--- src/rtl/bind_command_queue.sv ---
// Command FIFO and single-outstanding dispatcher in front of the bind kernel mapper.
// Optional BIND_CMD_STATS_EN adds saturating ops_completed / busy_cycles counters.
module bind_command_queue #(
  parameter int HV_ADDRESS_WIDTH = 20,
  parameter int FIFO_DEPTH       = 4
) (
  input  logic                                clk,
  input  logic                                reset_n,
  input  logic                                cmd_valid,
  output logic                                cmd_ready,
  input  logic [HV_ADDRESS_WIDTH-1:0]         cmd_length,
  input  logic [HV_ADDRESS_WIDTH-1:0]         cmd_hva,
  input  logic [HV_ADDRESS_WIDTH-1:0]         cmd_hvb,
  input  logic [HV_ADDRESS_WIDTH-1:0]         cmd_hvc,
  output logic                                map_valid,
  output logic [HV_ADDRESS_WIDTH-1:0]         map_vec_length,
  output logic [HV_ADDRESS_WIDTH-1:0]         map_hva,
  output logic [HV_ADDRESS_WIDTH-1:0]         map_hvb,
  output logic [HV_ADDRESS_WIDTH-1:0]         map_hvc,
  input  logic                                map_done,
  output logic [$clog2(FIFO_DEPTH):0]         fifo_count,
  output logic                                busy,
  output logic                                cmd_dropped
`ifdef BIND_CMD_STATS_EN
  ,
  output logic [31:0]                         ops_completed,
  output logic [31:0]                         busy_cycles
`endif
);

  localparam int PTR_W   = $clog2(FIFO_DEPTH);
  localparam int CNT_W   = PTR_W + 1;
  localparam int ENTRY_W = 4 * HV_ADDRESS_WIDTH;

  localparam logic [1:0] IDLE  = 2'd0;
  localparam logic [1:0] ISSUE = 2'd1;
  localparam logic [1:0] ACK   = 2'd2;
  localparam logic [1:0] RUN   = 2'd3;

  logic [ENTRY_W-1:0]          mem [FIFO_DEPTH];
  logic [PTR_W-1:0]            wr_ptr;
  logic [PTR_W-1:0]            rd_ptr;
  logic [1:0]                  state;
  logic                        push;
  logic                        pop;
  logic [HV_ADDRESS_WIDTH-1:0] head_len;
  logic [HV_ADDRESS_WIDTH-1:0] head_hva;
  logic [HV_ADDRESS_WIDTH-1:0] head_hvb;
  logic [HV_ADDRESS_WIDTH-1:0] head_hvc;

  // Ready comes only from the registered count, never from cmd_valid.
  assign cmd_ready = (fifo_count != CNT_W'(FIFO_DEPTH));
  assign push      = cmd_valid && cmd_ready;
  assign pop       = (state == IDLE) && (fifo_count != '0) && map_done;
  assign busy      = (state != IDLE) || (fifo_count != '0);
  assign {head_len, head_hva, head_hvb, head_hvc} = mem[rd_ptr];

  always_ff @(posedge clk) begin
    if (push) mem[wr_ptr] <= {cmd_length, cmd_hva, cmd_hvb, cmd_hvc};
  end

  always_ff @(posedge clk or negedge reset_n) begin
    if (!reset_n) begin
      wr_ptr         <= '0;
      rd_ptr         <= '0;
      fifo_count     <= '0;
      state          <= IDLE;
      map_valid      <= 1'b0;
      cmd_dropped    <= 1'b0;
      map_vec_length <= '0;
      map_hva        <= '0;
      map_hvb        <= '0;
      map_hvc        <= '0;
    end else begin
      map_valid   <= 1'b0;
      cmd_dropped <= 1'b0;
      if (push) wr_ptr <= wr_ptr + PTR_W'(1);
      if (pop)  rd_ptr <= rd_ptr + PTR_W'(1);
      case ({push, pop})
        2'b10:   fifo_count <= fifo_count + CNT_W'(1);
        2'b01:   fifo_count <= fifo_count - CNT_W'(1);
        default: fifo_count <= fifo_count;
      endcase
      case (state)
        IDLE: begin
          if (pop) begin
            if (head_len == '0) begin
              cmd_dropped <= 1'b1;
            end else begin
              map_vec_length <= head_len;
              map_hva        <= head_hva;
              map_hvb        <= head_hvb;
              map_hvc        <= head_hvc;
              map_valid      <= 1'b1;
              state          <= ISSUE;
            end
          end
        end
        ISSUE:   state <= ACK;
        // The mapper signals acceptance by dropping its done level.
        ACK:     if (!map_done) state <= RUN;
        RUN:     if (map_done) state <= IDLE;
        default: state <= IDLE;
      endcase
    end
  end

`ifdef BIND_CMD_STATS_EN
  function automatic logic [31:0] sat_inc(input logic [31:0] v);
    return (v == 32'hFFFF_FFFF) ? v : v + 32'd1;
  endfunction

  always_ff @(posedge clk or negedge reset_n) begin
    if (!reset_n) begin
      ops_completed <= '0;
      busy_cycles   <= '0;
    end else begin
      if ((state == RUN) && map_done) ops_completed <= sat_inc(ops_completed);
      if (busy) busy_cycles <= sat_inc(busy_cycles);
    end
  end
`endif

endmodule

--- config.mk ---
export PLATFORM = ihp-sg13g2
export DESIGN_NAME = bind_command_queue
export DESIGN_NICKNAME = d
export VERILOG_FILES = /design/src/rtl/bind_command_queue.sv
export SDC_FILE = /design/constraint.sdc
export NUM_CORES = 1
export LEC_CHECK = 0
export BUFFER_PORTS_ARGS = -buffer_cell sg13g2_buf_2
export CAP_MARGIN = 15
export CORE_ASPECT_RATIO = 1.4
export CORE_MARGIN = 24
export CORE_UTILIZATION = 55
export DETAILED_ROUTE_END_ITERATION = 16
export PLACE_DENSITY_LB_ADDON = 0.12
export SLEW_MARGIN = 20
export SYNTH_ARGS = -nofsm -noshare
export SYNTH_HDL_FRONTEND = slang
export SYNTH_SLANG_ARGS = --single-unit
export TNS_END_PERCENT = 100
--- constraint.sdc ---
create_clock -name clk -period 3.5 [get_ports clk]
set_input_delay 0 -clock clk [delete_from_list [all_inputs] [get_ports clk]]
set_output_delay 0 -clock clk [all_outputs]
set_load 0.1 [all_outputs]
# Word level (Yosys, flattened, before mapping)

Memory sizes are Yosys's and may differ from the RTL's.
Cells that the tools add are included.

Flip-flop bits (word level): 91
Bits in writable memories: 320
Input bits: 84
Output and inout port bits: 87
Word-level logic and storage cells: 51
Memories: 1

Memory list:

| name | depth | width | rd ports | clocked after Yosys merged registers in | write ports | line | text |
|---|---|---|---|---|---|---|---|
| mem  | 4     | 80    | 1        | 0                                       | 1           | 40   | `logic [ENTRY_W-1:0] mem [FIFO_DEPTH];` |

Add/subtract/negate cells: 4
Equal/unequal tests: 10
Mux-type cells: 14
Bitwise gates (word level): 1
Reduce and logical (&&, ||, !) cells: 11

Operator list:

| cell                | number |
|---|---|
| $logic_not 20->1    | 1 |
| $mux 1              | 8 |
| $mux 2              | 4 |
| $ne 2x2->1 const B  | 4 |
| $pmux 2 s4          | 1 |
| $eq 2x2->1 const B  | 3 |
| $pmux 3 s2          | 1 |
| $add 2x1->2 const B | 2 |
| $eq 2x1->1 const B  | 2 |
| $reduce_and 4->1    | 1 |
| $reduce_bool 2->1   | 2 |
| $add 3x1->3 const B | 1 |
| $logic_and 1x1->1   | 3 |
| $ne 3x3->1 const B  | 1 |
| $reduce_and 3->1    | 1 |
| $reduce_bool 3->1   | 1 |
| $sub 3x1->3 const B | 1 |
| $logic_not 2->1     | 1 |
| $logic_or 1x1->1    | 1 |
| $not 1->1           | 1 |

# Depth between registers and ports, before layout

Gate-level depths: netlist of the first run.

Word-level depth: 5
Mapped depth: 9
Gate-level depth less buffers: 5

# Worst setup path after synthesis of the first run

No wires, ideal clock.

Path type: register to register
From: register fifo_count[0]
To: memory mem[1][0] (netlist name)
Data arrival time: 1469 ps
Setup slack: 1913 ps
Cell stages (with the launch flop): 9
Period minus slack after synthesis: 1587 ps
Cells stage by stage: dfrbpq_1 > buf_2 > nor2_1 > a21oi_2 > nand2_1 > or2_1 > buf_1 > buf_2 > mux2_1

Cells in the longest elaborated chain, start to end: 4

Ends and longest elaborated chain:

| item                         | line | text |
|---|---|---|
| start: declaration           | 21   | `output logic [$clog2(FIFO_DEPTH):0] fifo_count,` |
| start signal: assignment     | 80   | `2'b10: fifo_count <= fifo_count + CNT_W'(1);` |
| start signal: assignment     | 81   | `2'b01: fifo_count <= fifo_count - CNT_W'(1);` |
| start signal: assignment     | 82   | `default: fifo_count <= fifo_count;` |
| $ne 3x3->1                   | 52   | `assign cmd_ready = (fifo_count != CNT_W'(FIFO_DEPTH));` |
| $logic_and 1x1->1            | 53   | `assign push = cmd_valid && cmd_ready;` |
| $mux 1                       | 59   | `if (push) mem[wr_ptr] <= {cmd_length, cmd_hva, cmd_hvb, cmd_hvc};` |
| $mux 1 (implied by the code) | 59   |  |
| end: declaration             | 40   |  |

Every way passes these cells.

# Worst setup path after layout of the first run

From: register rd_ptr[0]
To: register map_hva[11]

Cells in the longest elaborated chain, start to end: 4

Ends and longest elaborated chain:

| item                              | line | text |
|---|---|---|
| start: declaration                | 42   | `logic [PTR_W-1:0] rd_ptr;` |
| start signal: assignment          | 78   | `if (pop) rd_ptr <= rd_ptr + PTR_W'(1);` |
| $mem_v2 4x80 (*)                  | --   |  |
| $logic_not 20->1                  | 87   | `if (head_len == '0) begin` |
| $not 1->1 (no source line)        | --   |  |
| $reduce_and 3->1 (no source line) | --   |  |
| end signal: assignment            | 91   | `map_hva <= head_hva;` |
| end: declaration                  | 17   | `output logic [HV_ADDRESS_WIDTH-1:0] map_hva,` |

Every way passes the cells marked *; elsewhere a longest branch is shown, timed or not.
A chain may end at the register's enable or synchronous reset.

==> results of run 1 <==
## cell usage in the layout (no fill, tap or decap), drive strengths merged
cell / n
dfrbpq: 411
or2: 1
xnor2: 5
dlygate4sd3: 82
nand3b: 2
nand2b: 3
nor2: 3
mux4: 80
nor2b: 1
nand3: 5
o21ai: 4
a21oi: 1
nor3: 2
nand2: 6
inv: 4
buf: 338
tiehi: 320
and2: 1
mux2: 401
nor4: 6
xor2: 2
## cell type report
type	count	share of cell area
Inverter	4	0.000546
Tie cell	320	0.0583
Clock buffer	66	0.0751
Multi-Input combinational cell	523	0.270
Timing Repair Buffer	354	0.0912
Sequential cell	411	0.505
## state kept, by name (all words and copies together), names as in the netlist, 2 cells and up
name	flops
mem	320
map_hva	20
map_hvb	20
map_hvc	20
map_vec_length	20
fifo_count	3
rd_ptr	2
state	2
wr_ptr	2
## report_power, final
group	internal, mW	switching, mW	total (mW)
logic	3.05	3.15	6.19
registers	9.61	0.868	10.5
clock network	2.74	1.35	4.09
total	15.4	5.36	20.8
## worst paths after layout
path	depth (start not counted)	slack (ps)	end
hold / removal	1	60	map_hva[17]$_DFFE_PN0P_
max in group asynchronous	4	2600	map_vec_length[2]$_DFFE_PN0P_
setup / recovery	8	950	map_hva[11]$_DFFE_PN0P_
hold reg to reg	1	310	wr_ptr[0]$_DFFE_PN0P_
min in group clk	3	280	state[0]$_DFFE_PN0P_
setup reg to reg	8	950	map_hva[11]$_DFFE_PN0P_
## layer usage
layer	part of all wire	wire length, um
Metal5	0	0
Metal4	0.0041	222
Metal3	0.44	23900
Metal2	0.56	30300
## repair_timing
action / 4_1_cts / 5_1_grt
endpoints found under the setup margin: 0 / 0
hold endpoints to repair: 324 / 0
hold buffers: 82 / 0
## logic make-up (layout without fill, tap and decap cells)
group / Yosys count / after routing
AOI/OAI and AO/OA: 5 / 5
xor gates and xnor gates: 7 / 7
buffers and inverters: 70 / 424
DFF: 411 / 411
muxes: 481 / 481
other: 1 / 320
and+or+nand+nor: 30 / 30
==> report_table.html, run 1 <==
<table>
<tr><th>Metric</th><th>Value</th></tr>
<tr><th colspan="2">Critical path</th></tr>
<tr><td>Reg-to-reg startpoint</td><td>rd_ptr[0]$_DFFE_PN0P_</td></tr>
<tr><td>First element of the critical path</td><td>rd_ptr[0]$_DFFE_PN0P_</td></tr>
<tr><td>Slowest-stage cell, CP</td><td>sg13g2_buf_1</td></tr>
<tr><td>Crit Path Max Fanout</td><td>8</td></tr>
<tr><td>Crit path kind</td><td>reg2reg</td></tr>
<tr><td>Critical path arrival</td><td>2700 ps</td></tr>
<tr><td>Cell-by-cell listing of the critical path</td><td>buf_2 &gt; buf_1 &gt; buf_1 &gt; buf_1 &gt; buf_1 &gt; buf_1 &gt; mux4_1 &gt; mux2_1</td></tr>
<tr><td>Cell family with the largest share of critical-path delay</td><td>buffers and inverters</td></tr>
<tr><td>Critical path launch point type</td><td>register</td></tr>
<tr><td>Critical path buffers and inverters</td><td>6</td></tr>
<tr><td>Library cell appearing most often on the critical path</td><td>sg13g2_buf_1</td></tr>
<tr><td>Crit-path max cell delay</td><td>approximately 360 ps</td></tr>
<tr><td>Worst Path Required</td><td>approximately 3700 ps</td></tr>
<tr><td>Critical Path Sink Type</td><td>register</td></tr>
<tr><th colspan="2">Floorplanning</th></tr>
<tr><td>Starting utilization of the core area</td><td>0.559</td></tr>
<tr><td>Row Count</td><td>74</td></tr>
<tr><td># IOs</td><td>around 170</td></tr>
<tr><td>Area of the die</td><td>approximately 0.083 mm^2</td></tr>
<tr><td>Die extent in x</td><td>about 250 um</td></tr>
<tr><td>Tap cells</td><td>0</td></tr>
<tr><td>Die Y-Extent</td><td>332 um</td></tr>
<tr><td>Area of the core</td><td>0.0567 mm^2</td></tr>
<tr><th colspan="2">Route</th></tr>
<tr><td>Vias after detailed routing</td><td>between 9000 and 10000</td></tr>
<tr><td>Detailed-router iteration count before antenna repair</td><td>4</td></tr>
<tr><td>Number of remaining DRC errors</td><td>0</td></tr>
<tr><td>DR WL/cell</td><td>approximately 32 um</td></tr>
<tr><td>Violation count after the first detailed-route iteration</td><td>310</td></tr>
<tr><td>Drt total wl</td><td>between 50000 and 60000 um</td></tr>
<tr><td>Routed vias/inst</td><td>5.67</td></tr>
<tr><td>Number of routed nets with antenna violations</td><td>0</td></tr>
<tr><th colspan="2">Place</th></tr>
<tr><td>Pre-CTS setup slack</td><td>~900 ps</td></tr>
<tr><td>Placed cell count</td><td>approximately 1500</td></tr>
<tr><td>Standard cell area after detailed placement</td><td>between 0.03 and 0.04 mm^2</td></tr>
<tr><td>Number of buffers inserted by port buffering</td><td>170</td></tr>
<tr><td>DP HPWL</td><td>approximately 40000 um</td></tr>
<tr><td>Final GP Congestion</td><td>a little under 0.5</td></tr>
<tr><th colspan="2">STA</th></tr>
<tr><td>Timing-limited maximum frequency</td><td>0.393 GHz</td></tr>
<tr><td>Number of pins exceeding their max-slew limit in the final report</td><td>0</td></tr>
<tr><td>Final worst path period need</td><td>roughly 2500 ps</td></tr>
<tr><td>Number of max-fanout violations in the final report</td><td>0</td></tr>
<tr><td>Slew @ Worst Pin</td><td>522 ps</td></tr>
<tr><td>Remaining max-slew budget at the tightest pin</td><td>0.792</td></tr>
<tr><td>Worst-case setup margin in the final layout</td><td>around 950 ps</td></tr>
<tr><td>Setup TNS</td><td>0 ps</td></tr>
<tr><td>Crit share post-route</td><td>0.728</td></tr>
<tr><td>Final setup violation count</td><td>0</td></tr>
<tr><td>Fin Hold WS</td><td>56.3 ps</td></tr>
<tr><td>Worst-case clock skew</td><td>about 5.5 ps</td></tr>
<tr><td>Final count of hold timing violations</td><td>0</td></tr>
<tr><td>RSZ-0062 raised after global routing</td><td>false</td></tr>
<tr><th colspan="2">Yosys</th></tr>
<tr><td>Unique masters post-synth</td><td>24</td></tr>
<tr><td>Leading cell types by total area after synthesis</td><td>sg13g2_dfrbpq_1, sg13g2_mux2_1, sg13g2_mux4_1</td></tr>
<tr><td>Synthesized area per cell</td><td>31.5 um^2</td></tr>
<tr><td>Post-Syn Area</td><td>0.0317 mm^2</td></tr>
<tr><td>Main combinational cell family by area after synthesis</td><td>multiplexers</td></tr>
<tr><td>Sequential fraction of the synthesis area</td><td>0.636</td></tr>
<tr><td>Basic-gate share of the synthesized area counting and, or, nand and nor cells</td><td>0.00865</td></tr>
<tr><td>Largest area contributor in the netlist</td><td>sg13g2_dfrbpq_1</td></tr>
<tr><td>Fraction of the mapped netlist area in compound gates</td><td>0.00160</td></tr>
<tr><td>Xor and xnor fraction of the mapped netlist area</td><td>0.00321</td></tr>
<tr><td>Syn Inst Count</td><td>between 1000 and 1500</td></tr>
<tr><td>YS warnings</td><td>1</td></tr>
<tr><td>Mux contribution to synthesized area</td><td>0.326</td></tr>
<tr><td>Cell with the most instances after synthesis</td><td>sg13g2_dfrbpq_1</td></tr>
<tr><td>Cell types with the highest counts after synthesis</td><td>sg13g2_dfrbpq_1, sg13g2_mux2_1, sg13g2_mux4_1</td></tr>
<tr><td>Flip-flop and latch count after synthesis</td><td>approximately 410</td></tr>
<tr><td>Most frequently used flop master after synthesis</td><td>sg13g2_dfrbpq_1</td></tr>
<tr><td>Share of Yosys cell area claimed by the top area cell type</td><td>0.636</td></tr>
<tr><th colspan="2">Global route</th></tr>
<tr><td>GR Util Metal4</td><td>0</td></tr>
<tr><td>Vias in the first global route</td><td>11000</td></tr>
<tr><td>Most Used Layer, Global Route</td><td>Metal2</td></tr>
<tr><td>Wire length of the first global-routing pass</td><td>between 80000 and 90000 um</td></tr>
<tr><td>Gr usage total</td><td>0.0857</td></tr>
<tr><td>Metal2 Use GR</td><td>0.212</td></tr>
<tr><td>Initial antenna violation count</td><td>0</td></tr>
<tr><td>GRT Metal3 Usage</td><td>0.137</td></tr>
<tr><td>Grt total ovfl</td><td>0</td></tr>
<tr><td>Pin count of the biggest net entering global routing</td><td>9</td></tr>
<tr><th colspan="2">Finish</th></tr>
<tr><td>Area of the multi-input gates</td><td>between 0.01 and 0.015 mm^2</td></tr>
<tr><td>Signed area change from the synthesized netlist to the final layout</td><td>25.8%</td></tr>
<tr><td>Fraction of the core area covered by cells at the end of the flow</td><td>0.703</td></tr>
<tr><td># diodes</td><td>0</td></tr>
<tr><td>Area used by sequential logic in the layout</td><td>slightly above 0.02 mm^2</td></tr>
<tr><td>Share of layout cells above drive strength 1</td><td>0.144</td></tr>
<tr><td>Count of filler cells inserted in the layout</td><td>around 2200</td></tr>
<tr><td>Post-route insts no fill</td><td>about 1700</td></tr>
<tr><td>Total Nets Final</td><td>roughly 1800</td></tr>
<tr><td>Non-Filler Cell Area, Final</td><td>around 0.040 mm^2</td></tr>
<tr><th colspan="2">Clocking</th></tr>
<tr><td>Clock slew seen by the registers of the worst setup and hold paths</td><td>approximately 20 ps</td></tr>
<tr><td>Number of buffers inserted during clock tree synthesis</td><td>61</td></tr>
<tr><td>Post-cts resize count</td><td>0</td></tr>
<tr><td>Maximum clock path buffer count</td><td>3</td></tr>
<tr><td>Post CTS Setup Buffer Count</td><td>0</td></tr>
<tr><td>H-tree depth</td><td>3</td></tr>
<tr><td>Source-to-sink clock delay at the later pin of the worst-skew pair</td><td>280 ps</td></tr>
<tr><td>Clock tree sinks</td><td>411</td></tr>
<tr><td>CTS tree</td><td>done</td></tr>
<tr><td>Root buf cell</td><td>sg13g2_buf_16</td></tr>
<tr><th colspan="2">Outcome</th></tr>
<tr><td>Status</td><td>finished, final reports clean</td></tr>
<tr><th colspan="2">Power</th></tr>
<tr><td>Peak supply drop</td><td>approximately 0.015 V</td></tr>
<tr><td>Leakage power summed over all cells</td><td>approximately 1400 nW</td></tr>
<tr><td>Power density normalized to cell area</td><td>approximately 520 mW/mm^2</td></tr>
<tr><td>Total power</td><td>20.8 mW</td></tr>
<tr><th colspan="2">Hold path</th></tr>
<tr><td>Worst min-delay path class</td><td>in2async</td></tr>
<tr><th colspan="2">Job</th></tr>
<tr><td>Max Cap Viol</td><td>0</td></tr>
</table>
Power figures use the tool's default switching activity.
==> run 2: changes to the inputs <==
--- a/config.mk
+++ b/config.mk
@@ -5,6 +5,7 @@
 export SDC_FILE = /design/constraint.sdc
 export NUM_CORES = 1
 export LEC_CHECK = 0
+export ABC_AREA = 1
 export BUFFER_PORTS_ARGS = -buffer_cell sg13g2_buf_2
 export CAP_MARGIN = 15
 export CORE_ASPECT_RATIO = 1.4
==> constraint.sdc (replaced) <==
create_clock -name clk -period 2.39 [get_ports clk]
set_input_delay 0 -clock clk [delete_from_list [all_inputs] [get_ports clk]]
set_output_delay 0 -clock clk [all_outputs]
set_load 0.1 [all_outputs]
==> report_table.html, run 2 <==
<table>
<tr><th>Metric</th><th>Value</th></tr>
<tr><th colspan="2">Critical path</th></tr>
<tr><td>Crit Path Max Fanout</td><td>8 (unchanged)</td></tr>
<tr><td>Register-to-Register Path Depth</td><td>15 (+7)</td></tr>
<tr><td>Critical Path Sink Type</td><td>register</td></tr>
<tr><td>Crit path kind</td><td>reg2reg</td></tr>
<tr><td>Critical path arrival</td><td>2210 ps (-490 ps)</td></tr>
<tr><td>Worst Path Required</td><td>2550 ps (-1110 ps)</td></tr>
<tr><td>Critical path launch point type</td><td>register</td></tr>
<tr><th colspan="2">Clocking</th></tr>
<tr><td>H-tree depth</td><td>3 (unchanged)</td></tr>
<tr><td>Source-to-sink clock delay at the later pin of the worst-skew pair</td><td>280 ps (about the same)</td></tr>
<tr><td>Maximum clock path buffer count</td><td>3 (unchanged)</td></tr>
<tr><td>Clock slew seen by the registers of the worst setup and hold paths</td><td>30 ps (about the same)</td></tr>
<tr><td>Clock tree sinks</td><td>411 (unchanged)</td></tr>
<tr><td>CTS tree</td><td>done</td></tr>
<tr><td>Post CTS Setup Buffer Count</td><td>0 (unchanged)</td></tr>
<tr><td>Root buf cell</td><td>sg13g2_buf_16</td></tr>
<tr><td>Number of buffers inserted during clock tree synthesis</td><td>61 (unchanged)</td></tr>
<tr><th colspan="2">Route</th></tr>
<tr><td>Violation count after the first detailed-route iteration</td><td>777 (+150%)</td></tr>
<tr><td>Detailed-router iteration count before antenna repair</td><td>5 (+1)</td></tr>
<tr><td>Drt total wl</td><td>68500 um (+26%)</td></tr>
<tr><td>DR WL/cell</td><td>24.7 um (-24%)</td></tr>
<tr><td>Vias after detailed routing</td><td>15600 (+64%)</td></tr>
<tr><td>Routed vias/inst</td><td>5.61 (-1.1%)</td></tr>
<tr><td>Number of remaining DRC errors</td><td>0 (unchanged)</td></tr>
<tr><td>Number of routed nets with antenna violations</td><td>0 (unchanged)</td></tr>
<tr><th colspan="2">Floorplanning</th></tr>
<tr><td>Area of the die</td><td>0.0895 mm^2 (+7.5%)</td></tr>
<tr><td># IOs</td><td>171 (unchanged)</td></tr>
<tr><td>Starting utilization of the core area</td><td>0.561 (+0.00153)</td></tr>
<tr><td>Die extent in x</td><td>260 um (+3.6%)</td></tr>
<tr><td>Row Count</td><td>77 (+4.1%)</td></tr>
<tr><td>Tap cells</td><td>0 (unchanged)</td></tr>
<tr><td>Area of the core</td><td>0.0616 mm^2 (+8.7%)</td></tr>
<tr><td>Die Y-Extent</td><td>345 um (+3.8%)</td></tr>
<tr><th colspan="2">Power</th></tr>
<tr><td>Power density normalized to cell area</td><td>683 mW/mm^2 (+31%)</td></tr>
<tr><td>Leakage power summed over all cells</td><td>1470 nW (+4.7%)</td></tr>
<tr><td>Peak supply drop</td><td>0.0168 V (+12%)</td></tr>
<tr><td>Total power</td><td>29.2 mW (+40%)</td></tr>
<tr><th colspan="2">Yosys</th></tr>
<tr><td>Syn Inst Count</td><td>2032 (+100%)</td></tr>
<tr><td>Leading cell types by total area after synthesis</td><td>sg13g2_dfrbpq_1, sg13g2_nand2_1, sg13g2_o21ai_1</td></tr>
<tr><td>Largest area contributor in the netlist</td><td>sg13g2_dfrbpq_1</td></tr>
<tr><td>Sequential fraction of the synthesis area</td><td>0.583 (-0.0526)</td></tr>
<tr><td>Flip-flop and latch count after synthesis</td><td>411 (unchanged)</td></tr>
<tr><td>YS warnings</td><td>1 (unchanged)</td></tr>
<tr><td>Synthesized area per cell</td><td>17.0 um^2 (-46%)</td></tr>
<tr><td>Share of Yosys cell area claimed by the top area cell type</td><td>0.583 (-0.0526)</td></tr>
<tr><td>Unique masters post-synth</td><td>27 (+13%)</td></tr>
<tr><td>Cell with the most instances after synthesis</td><td>sg13g2_nand2_1</td></tr>
<tr><td>Most frequently used flop master after synthesis</td><td>sg13g2_dfrbpq_1</td></tr>
<tr><td>Cell types with the highest counts after synthesis</td><td>sg13g2_nand2_1, sg13g2_dfrbpq_1, sg13g2_o21ai_1</td></tr>
<tr><td>Post-Syn Area</td><td>0.0345 mm^2 (+9.0%)</td></tr>
<tr><th colspan="2">Finish</th></tr>
<tr><td>Total Nets Final</td><td>2857 (+62%)</td></tr>
<tr><td>Max reg flops</td><td>320 (unchanged)</td></tr>
<tr><td># diodes</td><td>0 (unchanged)</td></tr>
<tr><td>Largest register by flop count</td><td>mem</td></tr>
<tr><td>Most common cell after layout, fill and taps aside</td><td>sg13g2_nand2_1</td></tr>
<tr><td>Share of layout cells above drive strength 1</td><td>0.155 (+0.0109)</td></tr>
<tr><td>Signed area change from the synthesized netlist to the final layout</td><td>23.7%</td></tr>
<tr><td>Most frequent cells in the layout</td><td>sg13g2_nand2_1, sg13g2_dfrbpq_1, sg13g2_o21ai_1</td></tr>
<tr><th colspan="2">STA</th></tr>
<tr><td>Crit share post-route</td><td>0.860 (+0.132)</td></tr>
<tr><td>Setup TNS</td><td>0 ps (unchanged)</td></tr>
<tr><td>Worst-case clock skew</td><td>6.75 ps (+1.24 ps)</td></tr>
<tr><td>Number of max-fanout violations in the final report</td><td>0 (unchanged)</td></tr>
<tr><td>Remaining max-slew budget at the tightest pin</td><td>0.810 (+0.0182)</td></tr>
<tr><td>Fin Hold WS</td><td>29.1 ps (-27.2 ps)</td></tr>
<tr><td>Worst-case setup margin in the final layout</td><td>334 ps (-619 ps)</td></tr>
<tr><td>Timing-limited maximum frequency</td><td>0.486 GHz (+24%)</td></tr>
<tr><td>Final worst path period need</td><td>2060 ps (-491 ps)</td></tr>
<tr><td>RSZ-0062 raised after global routing</td><td>false</td></tr>
<tr><td>Number of pins exceeding their max-slew limit in the final report</td><td>0 (unchanged)</td></tr>
<tr><td>Final setup violation count</td><td>0 (unchanged)</td></tr>
<tr><td>Slew @ Worst Pin</td><td>476 ps (-45.6 ps)</td></tr>
<tr><td>Final count of hold timing violations</td><td>0 (unchanged)</td></tr>
<tr><th colspan="2">Global route</th></tr>
<tr><td>Vias in the first global route</td><td>16000 (+46%)</td></tr>
<tr><td>Wire length of the first global-routing pass</td><td>107000 um (+30%)</td></tr>
<tr><td>Pin count of the biggest net entering global routing</td><td>9 (unchanged)</td></tr>
<tr><td>Initial antenna violation count</td><td>0 (unchanged)</td></tr>
<tr><td>Gr usage total</td><td>0.0995 (+0.0138)</td></tr>
<tr><td>Grt total ovfl</td><td>0 (unchanged)</td></tr>
<tr><th colspan="2">Place</th></tr>
<tr><td>Number of buffers inserted by port buffering</td><td>170 (unchanged)</td></tr>
<tr><td>Final GP Congestion</td><td>0.519 (+5.7%)</td></tr>
<tr><td>Pre-CTS setup slack</td><td>362 ps (-543 ps)</td></tr>
<tr><td>DP HPWL</td><td>53100 um (+29%)</td></tr>
<tr><th colspan="2">Hold path</th></tr>
<tr><td>Hold Path Stages</td><td>3</td></tr>
<tr><td>Worst min-delay path class</td><td>in2reg</td></tr>
<tr><th colspan="2">Outcome</th></tr>
<tr><td>Status</td><td>finished, final reports clean</td></tr>
<tr><th colspan="2">Job</th></tr>
<tr><td>Max Cap Viol</td><td>0 (unchanged)</td></tr>
</table>
[run 2: logic make-up (layout without fill, tap and decap cells)]
| group | count (synthesis) | in the layout | synth area share |
|---|---|---|---|
| compound gates | 524 | 524 | 0.141 |
| xor+xnor | 5 | 5 | 0.00210 |
| other cells | 1 | 320 | 0.000210 |
| flops | 411 | 411 | 0.583 |
| buf+inv | 260 | 685 | 0.0746 |
| simple gates | 831 | 831 | 0.199 |
[run 2: where the power goes]
part	switching [mW]	internal (mW)
sequential	1.17	13.6
combinational	5.85	2.54
clock	2.01	4.01
[run 2: critical path: stages (launching register included)]
cell,delay (ps)
sg13g2_dfrbpq_1,240
sg13g2_buf_1,180
sg13g2_buf_1,190
sg13g2_nand2_1,70
sg13g2_nand3_1,90
sg13g2_nand2_1,70
sg13g2_nand2_1,60
sg13g2_nor2_1,60
sg13g2_nand2_1,110
sg13g2_nor2b_2,70
sg13g2_nand2_2,100
sg13g2_nand2_2,90
sg13g2_buf_1,210
sg13g2_buf_1,270
sg13g2_nand2_2,90
sg13g2_nand2_2,40
[run 2: metrics by stage]
step / cells / area (um^2) / util
final: 2776 / 42700 / 0.693
after detailed placement: 2628 / 38400 / 0.623
after CTS: 2776 / 42700 / 0.693
after global placement: 2627 / 38400 / 0.623
after global routing: 2776 / 42700 / 0.693
after floorplan: 2351 / 36900 / -
[run 2: worst paths after layout]
check                                             from  slack (ps)                             to
worst max-delay path             rd_ptr[0]$_DFFE_PN0P_         330  map_vec_length[1]$_DFFE_PN0P_
worst min-delay path                    cmd_length[11]          30           mem[0][71]$_DFFE_PP_
worst max register to register   rd_ptr[0]$_DFFE_PN0P_         330  map_vec_length[1]$_DFFE_PN0P_
worst min register to register  map_hvb[1]$_DFFE_PN0P_         280         map_hvb[1]$_DFFE_PN0P_
max in group asynchronous                      reset_n        1310        map_hvc[13]$_DFFE_PN0P_
min in group asynchronous                      reset_n         370  map_vec_length[6]$_DFFE_PN0P_
[run 2: layout make-up]
type	instances	area [um^2]
timing repair buffer	512	4840
fill	2901	18900
tie	320	2320
clock buffer	66	2990
multi-input combinational	1360	11800
inverter	107	611
sequential	411	20100
[run 2: metal layers]
| layer | wire length, um | track usage |
|---|---|---|
| Metal3 | 28100 | 0.146 |
| Metal4 | 1780 | 0.00141 |
| Metal2 | 38600 | 0.264 |
| Metal5 | 10 | 0 |
[run 2: repair_timing]
item | CTS | global route
resized for setup | 0 | 0
hold buffers | 82 | 0
endpoints found under the hold margin | 323 | 0
==> run 3: changes to the inputs <==
--- a/config.mk
+++ b/config.mk
@@ -5,7 +5,7 @@
 export SDC_FILE = /design/constraint.sdc
 export NUM_CORES = 1
 export LEC_CHECK = 0
-export ABC_AREA = 1
+export ABC_AREA = 0
 export BUFFER_PORTS_ARGS = -buffer_cell sg13g2_buf_2
 export CAP_MARGIN = 15
 export CORE_ASPECT_RATIO = 1.4
==> report_table.html, run 3 (same netlist as run 1, synthesis figures left out) <==
<table>
<tr><th>Metric</th><th>Value</th></tr>
<tr><th colspan="2">STA</th></tr>
<tr><td>Remaining max-slew budget at the tightest pin</td><td>0.810 (about the same)</td></tr>
<tr><td>Worst-case clock skew</td><td>5.41 ps (-1.34 ps)</td></tr>
<tr><td>Setup TNS</td><td>0 ps (unchanged)</td></tr>
<tr><td>RSZ-0062 raised after global routing</td><td>false</td></tr>
<tr><td>Number of max-fanout violations in the final report</td><td>0 (unchanged)</td></tr>
<tr><td>Timing-limited maximum frequency</td><td>0.466 GHz (-4.2%)</td></tr>
<tr><td>Final count of hold timing violations</td><td>0 (unchanged)</td></tr>
<tr><td>Number of pins exceeding their max-slew limit in the final report</td><td>0 (unchanged)</td></tr>
<tr><td>Crit share post-route</td><td>0.898 (+0.0374)</td></tr>
<tr><td>Final setup violation count</td><td>0 (unchanged)</td></tr>
<tr><td>Fin Hold WS</td><td>40.4 ps (+11.3 ps)</td></tr>
<tr><td>Final worst path period need</td><td>2150 ps (+89.3 ps)</td></tr>
<tr><td>Slew @ Worst Pin</td><td>477 ps (+1.33 ps)</td></tr>
<tr><th colspan="2">Place</th></tr>
<tr><td>DP HPWL</td><td>40600 um (-23%)</td></tr>
<tr><td>Final GP Congestion</td><td>0.490 (-5.8%)</td></tr>
<tr><td>Number of buffers inserted by port buffering</td><td>170 (unchanged)</td></tr>
<tr><th colspan="2">Route</th></tr>
<tr><td>Routed vias/inst</td><td>5.65 (+0.78%)</td></tr>
<tr><td>Number of remaining DRC errors</td><td>0 (unchanged)</td></tr>
<tr><td>Drt total wl</td><td>53700 um (-22%)</td></tr>
<tr><td>Number of routed nets with antenna violations</td><td>0 (unchanged)</td></tr>
<tr><td>Vias after detailed routing</td><td>9555 (-39%)</td></tr>
<tr><td>Violation count after the first detailed-route iteration</td><td>262 (-66%)</td></tr>
<tr><td>DR WL/cell</td><td>31.8 um (+29%)</td></tr>
<tr><td>Detailed-router iteration count before antenna repair</td><td>4 (-1)</td></tr>
<tr><th colspan="2">Finish</th></tr>
<tr><td>Total Nets Final</td><td>1771 (-38%)</td></tr>
<tr><td>Max reg flops</td><td>320 (unchanged)</td></tr>
<tr><td>Most frequent cells in the layout</td><td>sg13g2_dfrbpq_1, sg13g2_mux2_1, sg13g2_tiehi</td></tr>
<tr><td>Most common cell after layout, fill and taps aside</td><td>sg13g2_dfrbpq_1</td></tr>
<tr><td># diodes</td><td>0 (unchanged)</td></tr>
<tr><td>Largest register by flop count</td><td>mem</td></tr>
<tr><td>Share of layout cells above drive strength 1</td><td>0.154 (-0.000693)</td></tr>
<tr><td>Signed area change from the synthesized netlist to the final layout</td><td>26.5%</td></tr>
<tr><th colspan="2">Clocking</th></tr>
<tr><td>CTS tree</td><td>done</td></tr>
<tr><td>Number of buffers inserted during clock tree synthesis</td><td>61 (unchanged)</td></tr>
<tr><td>Clock slew seen by the registers of the worst setup and hold paths</td><td>30 ps (about the same)</td></tr>
<tr><td>Source-to-sink clock delay at the later pin of the worst-skew pair</td><td>280 ps (about the same)</td></tr>
<tr><td>Clock tree sinks</td><td>411 (unchanged)</td></tr>
<tr><td>Maximum clock path buffer count</td><td>3 (unchanged)</td></tr>
<tr><td>Root buf cell</td><td>sg13g2_buf_16</td></tr>
<tr><td>H-tree depth</td><td>3 (unchanged)</td></tr>
<tr><td>Post-cts resize count</td><td>0 (unchanged)</td></tr>
<tr><th colspan="2">Hold path</th></tr>
<tr><td>Worst min-delay path class</td><td>in2async</td></tr>
<tr><th colspan="2">Floorplanning</th></tr>
<tr><td>Area of the die</td><td>0.0833 mm^2 (-7.0%)</td></tr>
<tr><td>Die Y-Extent</td><td>332 um (-3.6%)</td></tr>
<tr><td>Area of the core</td><td>0.0567 mm^2 (-8.0%)</td></tr>
<tr><td>Row Count</td><td>74 (-3.9%)</td></tr>
<tr><td>Die extent in x</td><td>251 um (-3.5%)</td></tr>
<tr><td># IOs</td><td>171 (unchanged)</td></tr>
<tr><td>Starting utilization of the core area</td><td>0.559 (-0.00153)</td></tr>
<tr><td>Tap cells</td><td>0 (unchanged)</td></tr>
<tr><th colspan="2">Critical path</th></tr>
<tr><td>Slowest-stage cell, CP</td><td>sg13g2_mux4_1</td></tr>
<tr><td>Register-to-Register Path Depth</td><td>8 (-7)</td></tr>
<tr><td>Worst Path Required</td><td>2550 ps (about the same)</td></tr>
<tr><td>Critical path launch point type</td><td>register</td></tr>
<tr><td>Crit-path max cell delay</td><td>360 ps (+90 ps)</td></tr>
<tr><td>Critical path arrival</td><td>2300 ps (+90 ps)</td></tr>
<tr><td>Critical Path Sink Type</td><td>register</td></tr>
<tr><td>Library cell appearing most often on the critical path</td><td>sg13g2_buf_1</td></tr>
<tr><td>Number of cells on the critical path</td><td>8 (-7)</td></tr>
<tr><td>Crit path kind</td><td>reg2reg</td></tr>
<tr><td>Critical path buffers and inverters</td><td>3 (-1)</td></tr>
<tr><td>Crit Path Max Fanout</td><td>8 (unchanged)</td></tr>
<tr><td>Cell-by-cell listing of the critical path</td><td>buf_1 &gt; mux4_1 &gt; nor4_1 &gt; nand3_1 &gt; o21ai_1 &gt; buf_8 &gt; buf_1 &gt; mux2_1</td></tr>
<tr><td>Cell family with the largest share of critical-path delay</td><td>buffers and inverters</td></tr>
<tr><th colspan="2">Outcome</th></tr>
<tr><td>Status</td><td>finished, final reports clean</td></tr>
<tr><th colspan="2">Global route</th></tr>
<tr><td>Wire length of the first global-routing pass</td><td>81700 um (-24%)</td></tr>
<tr><td>Initial antenna violation count</td><td>0 (unchanged)</td></tr>
<tr><td>Grt total ovfl</td><td>0 (unchanged)</td></tr>
<tr><td>Pin count of the biggest net entering global routing</td><td>9 (unchanged)</td></tr>
<tr><td>Vias in the first global route</td><td>11000 (-31%)</td></tr>
<tr><td>Gr usage total</td><td>0.0842 (-0.0153)</td></tr>
<tr><th colspan="2">Power</th></tr>
<tr><td>Proportion of power drawn by flip-flops and latches</td><td>0.503 (-0.003)</td></tr>
<tr><td>Power density normalized to cell area</td><td>760 mW/mm^2 (+11%)</td></tr>
<tr><td>Internal portion of total power</td><td>22.6 mW (+12%)</td></tr>
<tr><td>Peak supply drop</td><td>0.0121 V (-28%)</td></tr>
<tr><td>Share of power burned in the clock network</td><td>0.197 (-0.010)</td></tr>
<tr><td>Net switching fraction of the power</td><td>0.258 (-0.0520)</td></tr>
<tr><td>Sw power</td><td>7.85 mW (-13%)</td></tr>
<tr><td>Leakage power summed over all cells</td><td>1390 nW (-5.5%)</td></tr>
<tr><td>Combinational group share of total power</td><td>0.300 (+0.012)</td></tr>
<tr><th colspan="2">Job</th></tr>
<tr><td>Max Cap Viol</td><td>0 (unchanged)</td></tr>
</table>
-- run 3: cell types whose count changed in the layout (fill, tap and decap cells not counted), moves of 109 or more --
cell            delta
sg13g2_nand2_1   -524
sg13g2_mux2_1    +401
sg13g2_o21ai_1   -323
sg13g2_a21oi_1   -130
sg13g2_buf_1     -151
sg13g2_nand3_1   -109
sg13g2_nand2_2   -163
-- run 3: worst register-to-register path, stage by stage, from the launching register on --
cell	delay, ps
sg13g2_dfrbpq_1	210
sg13g2_buf_1	340
sg13g2_mux4_1	360
sg13g2_nor4_1	130
sg13g2_nand3_1	160
sg13g2_o21ai_1	240
sg13g2_buf_8	150
sg13g2_buf_1	230
sg13g2_mux2_1	220
-- run 3: layer usage --
metal / wire (um) / vias up / global-route usage / share of wire
Metal2: 30000 / 4291 / 0.211 / 0.56
Metal3: 23300 / 40 / 0.133 / 0.43
Metal4: 420 / 0 / 0 / 0.0078
Metal1: - / 5224 / - / -
Metal5: 0 / - / 0 / 0
-- run 3: path summary, 6_finish.rpt --
| path | end | startpoint | slack, ps |
|---|---|---|---|
| hold / removal | fifo_count[2]$_DFFE_PN0P_ | reset_n | 40 |
| setup reg to reg | map_hva[19]$_DFFE_PN0P_ | rd_ptr[0]$_DFFE_PN0P_ | 240 |
| max in group asynchronous | map_hvb[12]$_DFFE_PN0P_ | reset_n | 1710 |
| setup / recovery | map_hva[19]$_DFFE_PN0P_ | rd_ptr[0]$_DFFE_PN0P_ | 240 |
| hold reg to reg | map_hva[2]$_DFFE_PN0P_ | map_hva[2]$_DFFE_PN0P_ | 310 |
| min in group clk | state[0]$_DFFE_PN0P_ | map_done | 280 |
-- run 3: through the flow --
step	total power, mW	std cells	setup WS, ps	instance area, um^2	util
final	30.5	1690	245	40100	0.707
after global routing	31.6	1690	112	40100	0.707
after CTS	30.7	1690	222	40100	0.707
after detailed placement	24.6	1542	246	35800	0.631
after global placement	24.4	1542	229	35800	0.631
after floorplan	22.5	1324	803	34000	-
-- run 3: layout make-up --
cell class	count	area [um^2]
flip-flops and latches	411	20100
fillers	2251	16600
multi-input cells	523	10800
repair buffers	366	3860
clock buffers	66	2990
tie cells	320	2320
inverters	4	21.8
-- run 3: power by group through the flow --
stage / clock, mW / combinational (mW) / sequential (mW)
2_1_floorplan: 0 / 5.29 / 17.2
3_3_place_gp: 0 / 9.04 / 15.4
3_5_place_dp: 0 / 9.14 / 15.4
4_1_cts: 6.05 / 9.27 / 15.4
5_1_grt: 6.27 / 9.73 / 15.6
6_report: 5.99 / 9.16 / 15.3
-- run 3: timing repair --
| action | in CTS | in global routing |
|---|---|---|
| endpoints found under the hold margin | 324 | 0 |
| hold buffers | 82 | 0 |
| setup buffers | 0 | 0 |
